`src/rtl/opfetch_pkg.sv`:
```
// Shared types for the operand fetch stage: control width, operand source select, load scoreboard state.
// Pure declarations; no latency or backpressure of its own.
package opfetch_pkg;
   localparam int DEF_CTRL_W = 16;

   typedef enum logic [1:0] {
      FWD_ZERO,
      FWD_EX,
      FWD_WB,
      FWD_RF
   } fwd_sel_e;

   typedef enum logic {
      SB_IDLE,
      SB_PEND
   } sb_state_e;
endpackage

```
`src/rtl/operand_bypass.sv`:
```
// One source operand: picks zero / EX forward / WB bypass / register file and flags a load-use hit.
// Purely combinational; the hazard flag is what backpressures the decode side.
module operand_bypass
   import opfetch_pkg::*;
(
   input  logic        i_use,
   input  logic [4:0]  i_idx,
   input  logic [31:0] i_rf_data,
   input  logic        i_ex_vld,
   input  logic [4:0]  i_ex_rd,
   input  logic [31:0] i_ex_data,
   input  logic        i_wb_we,
   input  logic [4:0]  i_wb_rd,
   input  logic [31:0] i_wb_data,
   input  logic        i_ld_out,
   input  logic [4:0]  i_ld_out_rd,
   input  logic        i_ld_pend,
   input  logic [4:0]  i_ld_pend_rd,
   output logic [31:0] o_val,
   output logic        o_hazard
);
   fwd_sel_e w_sel;
   logic     w_wb_hit;
   logic     w_out_hit;
   logic     w_pend_hit;

   assign w_wb_hit = i_wb_we && (i_wb_rd == i_idx);

   always_comb begin
      if (i_idx == 5'd0)
         w_sel = FWD_ZERO;
      else if (i_ex_vld && (i_ex_rd == i_idx))
         w_sel = FWD_EX;
      else if (w_wb_hit)
         w_sel = FWD_WB;
      else
         w_sel = FWD_RF;
   end

   always_comb begin
      case (w_sel)
         FWD_ZERO: o_val = 32'd0;
         FWD_EX:   o_val = i_ex_data;
         FWD_WB:   o_val = i_wb_data;
         default:  o_val = i_rf_data;
      endcase
   end

   // A pending load whose writeback lands this cycle is already covered by the WB bypass.
   assign w_out_hit  = i_ld_out && (i_ld_out_rd == i_idx);
   assign w_pend_hit = i_ld_pend && (i_ld_pend_rd == i_idx) && !w_wb_hit;
   assign o_hazard   = i_use && (i_idx != 5'd0) && (w_out_hit || w_pend_hit);
endmodule

```
`src/rtl/operand_fetch_stage.sv`:
```
// Decode-to-execute operand fetch with bypass and single-load scoreboard; OPFETCH_STALL_CNT_EN adds stall_cnt.
// Latency 1 cycle; in_ready drops on output backpressure, load-use hazard, flush or reset.
module operand_fetch_stage
   import opfetch_pkg::*;
#(
   parameter int CTRL_W = DEF_CTRL_W
) (
   input  logic              clk,
   input  logic              rst_n,
   input  logic              in_valid,
   output logic              in_ready,
   input  logic [31:0]       in_pc,
   input  logic [4:0]        in_rs1,
   input  logic [4:0]        in_rs2,
   input  logic              in_use_rs1,
   input  logic              in_use_rs2,
   input  logic [4:0]        in_rd,
   input  logic              in_is_load,
   input  logic [31:0]       in_imm,
   input  logic [CTRL_W-1:0] in_ctrl,
   output logic [4:0]        rf_rs1_addr,
   output logic [4:0]        rf_rs2_addr,
   input  logic [31:0]       rf_rs1_data,
   input  logic [31:0]       rf_rs2_data,
   input  logic              wb_we,
   input  logic [4:0]        wb_rd,
   input  logic [31:0]       wb_data,
   input  logic              ex_fwd_valid,
   input  logic [4:0]        ex_fwd_rd,
   input  logic [31:0]       ex_fwd_data,
   input  logic              flush,
   output logic              out_valid,
   input  logic              out_ready,
   output logic [31:0]       out_pc,
   output logic [31:0]       out_rs1_val,
   output logic [31:0]       out_rs2_val,
   output logic [31:0]       out_imm,
   output logic [4:0]        out_rd,
   output logic              out_is_load,
`ifdef OPFETCH_STALL_CNT_EN
   output logic [31:0]       stall_cnt,
`endif
   output logic [CTRL_W-1:0] out_ctrl
);
   logic              r_out_valid;
   logic [31:0]       r_out_pc;
   logic [31:0]       r_out_rs1_val;
   logic [31:0]       r_out_rs2_val;
   logic [31:0]       r_out_imm;
   logic [4:0]        r_out_rd;
   logic              r_out_is_load;
   logic [CTRL_W-1:0] r_out_ctrl;
   sb_state_e         r_sb_state;
   logic [4:0]        r_ld_pend_rd;

   logic [31:0] w_rs1_val;
   logic [31:0] w_rs2_val;
   logic        w_rs1_haz;
   logic        w_rs2_haz;
   logic        w_hazard;
   logic        w_capture;
   logic        w_ld_out;
   logic        w_ld_pend;
   logic        w_sb_set;
   logic        w_sb_clr;

   assign rf_rs1_addr = in_rs1;
   assign rf_rs2_addr = in_rs2;

   assign w_ld_out  = r_out_valid && r_out_is_load;
   assign w_ld_pend = (r_sb_state == SB_PEND);

   operand_bypass u_byp_rs1 (
      .i_use(in_use_rs1), .i_idx(in_rs1), .i_rf_data(rf_rs1_data),
      .i_ex_vld(ex_fwd_valid), .i_ex_rd(ex_fwd_rd), .i_ex_data(ex_fwd_data),
      .i_wb_we(wb_we), .i_wb_rd(wb_rd), .i_wb_data(wb_data),
      .i_ld_out(w_ld_out), .i_ld_out_rd(r_out_rd),
      .i_ld_pend(w_ld_pend), .i_ld_pend_rd(r_ld_pend_rd),
      .o_val(w_rs1_val), .o_hazard(w_rs1_haz)
   );

   operand_bypass u_byp_rs2 (
      .i_use(in_use_rs2), .i_idx(in_rs2), .i_rf_data(rf_rs2_data),
      .i_ex_vld(ex_fwd_valid), .i_ex_rd(ex_fwd_rd), .i_ex_data(ex_fwd_data),
      .i_wb_we(wb_we), .i_wb_rd(wb_rd), .i_wb_data(wb_data),
      .i_ld_out(w_ld_out), .i_ld_out_rd(r_out_rd),
      .i_ld_pend(w_ld_pend), .i_ld_pend_rd(r_ld_pend_rd),
      .o_val(w_rs2_val), .o_hazard(w_rs2_haz)
   );

   // The load term keeps at most one load past this stage at a time.
   assign w_hazard  = w_rs1_haz || w_rs2_haz || (in_is_load && (w_ld_pend || w_ld_out));
   assign in_ready  = rst_n && (!r_out_valid || out_ready) && !w_hazard && !flush;
   assign w_capture = in_valid && in_ready;
   assign w_sb_set  = r_out_valid && out_ready && r_out_is_load && (r_out_rd != 5'd0);
   assign w_sb_clr  = w_ld_pend && wb_we && (wb_rd == r_ld_pend_rd);

   always_ff @(posedge clk) begin
      if (!rst_n) begin
         r_out_valid   <= 1'b0;
         r_out_pc      <= '0;
         r_out_rs1_val <= '0;
         r_out_rs2_val <= '0;
         r_out_imm     <= '0;
         r_out_rd      <= '0;
         r_out_is_load <= 1'b0;
         r_out_ctrl    <= '0;
      end else if (flush) begin
         r_out_valid <= 1'b0;
      end else if (w_capture) begin
         r_out_valid   <= 1'b1;
         r_out_pc      <= in_pc;
         r_out_rs1_val <= w_rs1_val;
         r_out_rs2_val <= w_rs2_val;
         r_out_imm     <= in_imm;
         r_out_rd      <= in_rd;
         r_out_is_load <= in_is_load;
         r_out_ctrl    <= in_ctrl;
      end else if (out_ready) begin
         r_out_valid <= 1'b0;
      end
   end

   // Flush leaves the scoreboard alone: the issued load is older than the flushing branch.
   always_ff @(posedge clk) begin
      if (!rst_n) begin
         r_sb_state   <= SB_IDLE;
         r_ld_pend_rd <= '0;
      end else if (w_sb_set) begin
         r_sb_state   <= SB_PEND;
         r_ld_pend_rd <= r_out_rd;
      end else if (w_sb_clr) begin
         r_sb_state <= SB_IDLE;
      end
   end

`ifdef OPFETCH_STALL_CNT_EN
   logic [31:0] r_stall_cnt;

   always_ff @(posedge clk) begin
      if (!rst_n)
         r_stall_cnt <= '0;
      else if (in_valid && w_hazard && !flush && (r_stall_cnt != 32'hFFFF_FFFF))
         r_stall_cnt <= r_stall_cnt + 32'd1;
   end

   assign stall_cnt = r_stall_cnt;
`endif

   assign out_valid   = r_out_valid;
   assign out_pc      = r_out_pc;
   assign out_rs1_val = r_out_rs1_val;
   assign out_rs2_val = r_out_rs2_val;
   assign out_imm     = r_out_imm;
   assign out_rd      = r_out_rd;
   assign out_is_load = r_out_is_load;
   assign out_ctrl    = r_out_ctrl;
endmodule

```
`config.mk`:
```
export PLATFORM = ihp-sg13g2
export DESIGN_NAME = operand_fetch_stage
export DESIGN_NICKNAME = d
export VERILOG_FILES = /design/src/rtl/opfetch_pkg.sv /design/src/rtl/operand_bypass.sv /design/src/rtl/operand_fetch_stage.sv
export SDC_FILE = /design/constraint.sdc
export NUM_CORES = 1
export LEC_CHECK = 0
export CORE_MARGIN = 20
export CORE_UTILIZATION = 45
export CTS_BUF_LIST = sg13g2_buf_8 sg13g2_buf_16
export CTS_CLUSTER_SIZE = 5
export DETAILED_ROUTE_END_ITERATION = 16
export DONT_BUFFER_PORTS = 1
export PLACE_DENSITY = 0.58
export SYNTH_ARGS = -nofsm -noshare
export SYNTH_HDL_FRONTEND = slang
export SYNTH_SLANG_ARGS = --single-unit
```
`constraint.sdc`:
```
create_clock -name clk -period 2.55 [get_ports clk]
set_input_delay 0.51 -clock clk [delete_from_list [all_inputs] [get_ports clk]]
set_output_delay 0.51 -clock clk [all_outputs]
set_load 0.05 [all_outputs]
```
==> run metrics <==
total vias in the final route 6,907; Total Die Area 52,990 um^2; initial antenna violation count 0; hold crit path type input port to flop; Antenna diodes 0; Mapped Area 16,280 um^2; io pins 405; TritonCTS Buffers 49; Pleak 1139 nW; max frequency 464.1 MHz; Clock power frac 39.3%; pre-CTS setup slack 0.3097 ns; clock-pin slew of the registers on the worst-case setup and hold paths 0.03 ns; share of cells above drive strength 1 5.300%; flop and latch count out of synthesis 157; Hold Vio Cnt, Final 0; grt ovf 0; setup bufs post-CTS 0; # nets final 1,393; initial DRC count 434; hold path depth 2; Clock Skew 0.004934 ns; synthesis warning total 1; CP max FO 6; drc violations 0; max-fanout violation count 1; drt first pass iters 4; Placement Cell Area 16,870 um^2; DP Wirelength 33,520 um; design area 18,390 um^2; setup violators final 0; Sinks on Clock Net 157; core area 35,120 um^2; clock tree buffer depth 3; synth-to-layout area growth 12.99%; RSZ-0062 raised after global routing false; number of core rows 49; Sequential Power Share 55.6%; power density over cell area 373.8 nW/um^2; largest cells by area after synthesis dfrbpq_1 (47%), mux2_1 (14%), nand2_1 (11%); failing checks max-fanout violations; GP Congestion 0.5731; Combinational Power Share 5.1%; distinct cell type count after synthesis 26; number of fill cells in the layout 1,997; minimum clock period after layout 2.155 ns; Initial Utilization 46.35%; vias in the first global route 6,999; internal power 0.005538 W; outcome complete, but fails checks; Seq/Total Area, Yosys 47.25%; fin crit share 84.49%; CTS tree done; TNS Setup 0 ns; vias per cell 6.001; largest net degree at the start of global routing 155; Port-buffer cells 0; Worst EP arrival 1.64 ns; startpoint types flop; Overall Power 0.006876 W; Slew HR 84.52%; first-pass GRT wire length 56,950 um; peak supply drop 0.009299 V; Max Cap Viol 0; # resized after CTS 0; Root Driver buf_8; Critical Path End Type output port; Synth top area share 47.25%; switch share 19.44%; Cells after Synth 945; Clk Latency, worst-skew pair 0.37 ns; die span in x 230.2 um; antenna-violating nets left 0; die height 230.2 um; Reg2Reg Depth 10; all-layer global routing usage 9.897%; Avg WL per Cell 35.74 um; Final WS setup 0.3954 ns; NetSw 0.001337 W; CP Class flop to output port; syn avg cell area 17.23 um^2; measured slew at the worst slew-check pin 0.3881 ns; Pins Over Slew Limit 0; H-tree depth 5; leading area contributor after synthesis dfrbpq_1; CP required 2.04 ns; Tapcell Cnt 0; final wirelength 41,140 um; CTS Hold Bufs 0
-- path summary, 6_finish.rpt --
| kind | to | slack [ns] | from |
|---|---|---|---|
| worst max-delay path | in_ready | 0.40 | out_rd[0] |
| worst min-delay path | out_pc[3] | 0.24 | in_pc[3] |
| worst max register to register | out_rs1_val[17] | 0.52 | out_is_load |
| worst min register to register | r_sb_state | 0.36 | r_sb_state |
-- synthesized netlist by cell type (all sizes together) --
master,number
nand3,67
nand2b,3
dfrbpq,157
or4,1
a21oi,5
nor2,4
o21ai,155
a21o,2
buf,103
and2,2
a221oi,2
xnor2,17
nor4,9
inv,3
nand4,3
tiehi,1
mux2,128
and3,6
a22oi,3
xor2,28
nand2,246
-- critical path, cell delays in order (launching register included) --
cell	delay, ns
dfrbpq_1	0.41
xor2_1	0.14
nor4_1	0.23
nand4_1	0.20
o21ai_1	0.08
a22oi_1	0.10
buf_8	0.12
-- cells by family after synthesis --
logic type,count (synthesis),share of synthesized area [%]
flip-flops,157,47.25
XOR/XNOR,45,4.013
AO/OA/AOI/OAI,167,9.451
multiplexers,128,14.27
AND/OR/NAND/NOR,341,16.59
buffers and inverters,106,8.393
other,1,0.04458
-- power groups by stage --
stage / logic, W / clock network [W] / registers [W]
after floorplan: 0.000369 / 0 / 0.00381
after global placement: 0.000342 / 0 / 0.00386
after detailed placement: 0.000345 / 0 / 0.00386
after CTS: 0.000348 / 0.00275 / 0.00383
after global routing: 0.000396 / 0.00285 / 0.00384
final: 0.000352 / 0.00270 / 0.00382
-- cells in the final DEF, fill, tap and decap left out, types with 16 or more instances in the layout --
cell,instances
nand2_1,246
dfrbpq_1,157
tiehi,157
o21ai_1,155
mux2_1,128
buf_1,90
nand3_1,67
buf_8,37
xor2_1,28
xnor2_1,17
buf_16,16
-- state kept, by name, indices dropped and copies added (netlist names), 5 cells and up --
register	flops
out_rs1_val	32
out_rs2_val	32
r_ld_pend_rd	5
out_pc	32
out_rd	5
out_imm	32
out_ctrl	16
-- final cells by class --
class / instances / area, um^2 / share of cell area (%)
clock inverter: 3 / 16.33 / 0.08878
timing repair buffer: 101 / 811.0 / 4.410
clock buffer: 49 / 1504 / 8.178
sequential: 157 / 7691 / 41.82
tie: 157 / 1139 / 6.195
inverter: 3 / 16.33 / 0.08878
multi-input combinational: 681 / 7214 / 39.22
-- stage by stage --
stage / util, % / hold slack (ns) / std cells
after global routing: 52.37 / 0.2013 / 1151
after global placement: 48.04 / 0.3527 / 1099
after CTS: 52.37 / 0.2067 / 1151
after floorplan: - / 0.3024 / 1101
final: 52.37 / 0.2360 / 1151
after detailed placement: 48.04 / 0.3566 / 1099
-- routing by layer --
metal	wire length (um)	track usage [%]
Metal2	21330	23.92
Metal3	19000	16.35
Metal5	0	0
Metal4	800	0.09160
Note: power is estimated with default switching activity, not from simulation.
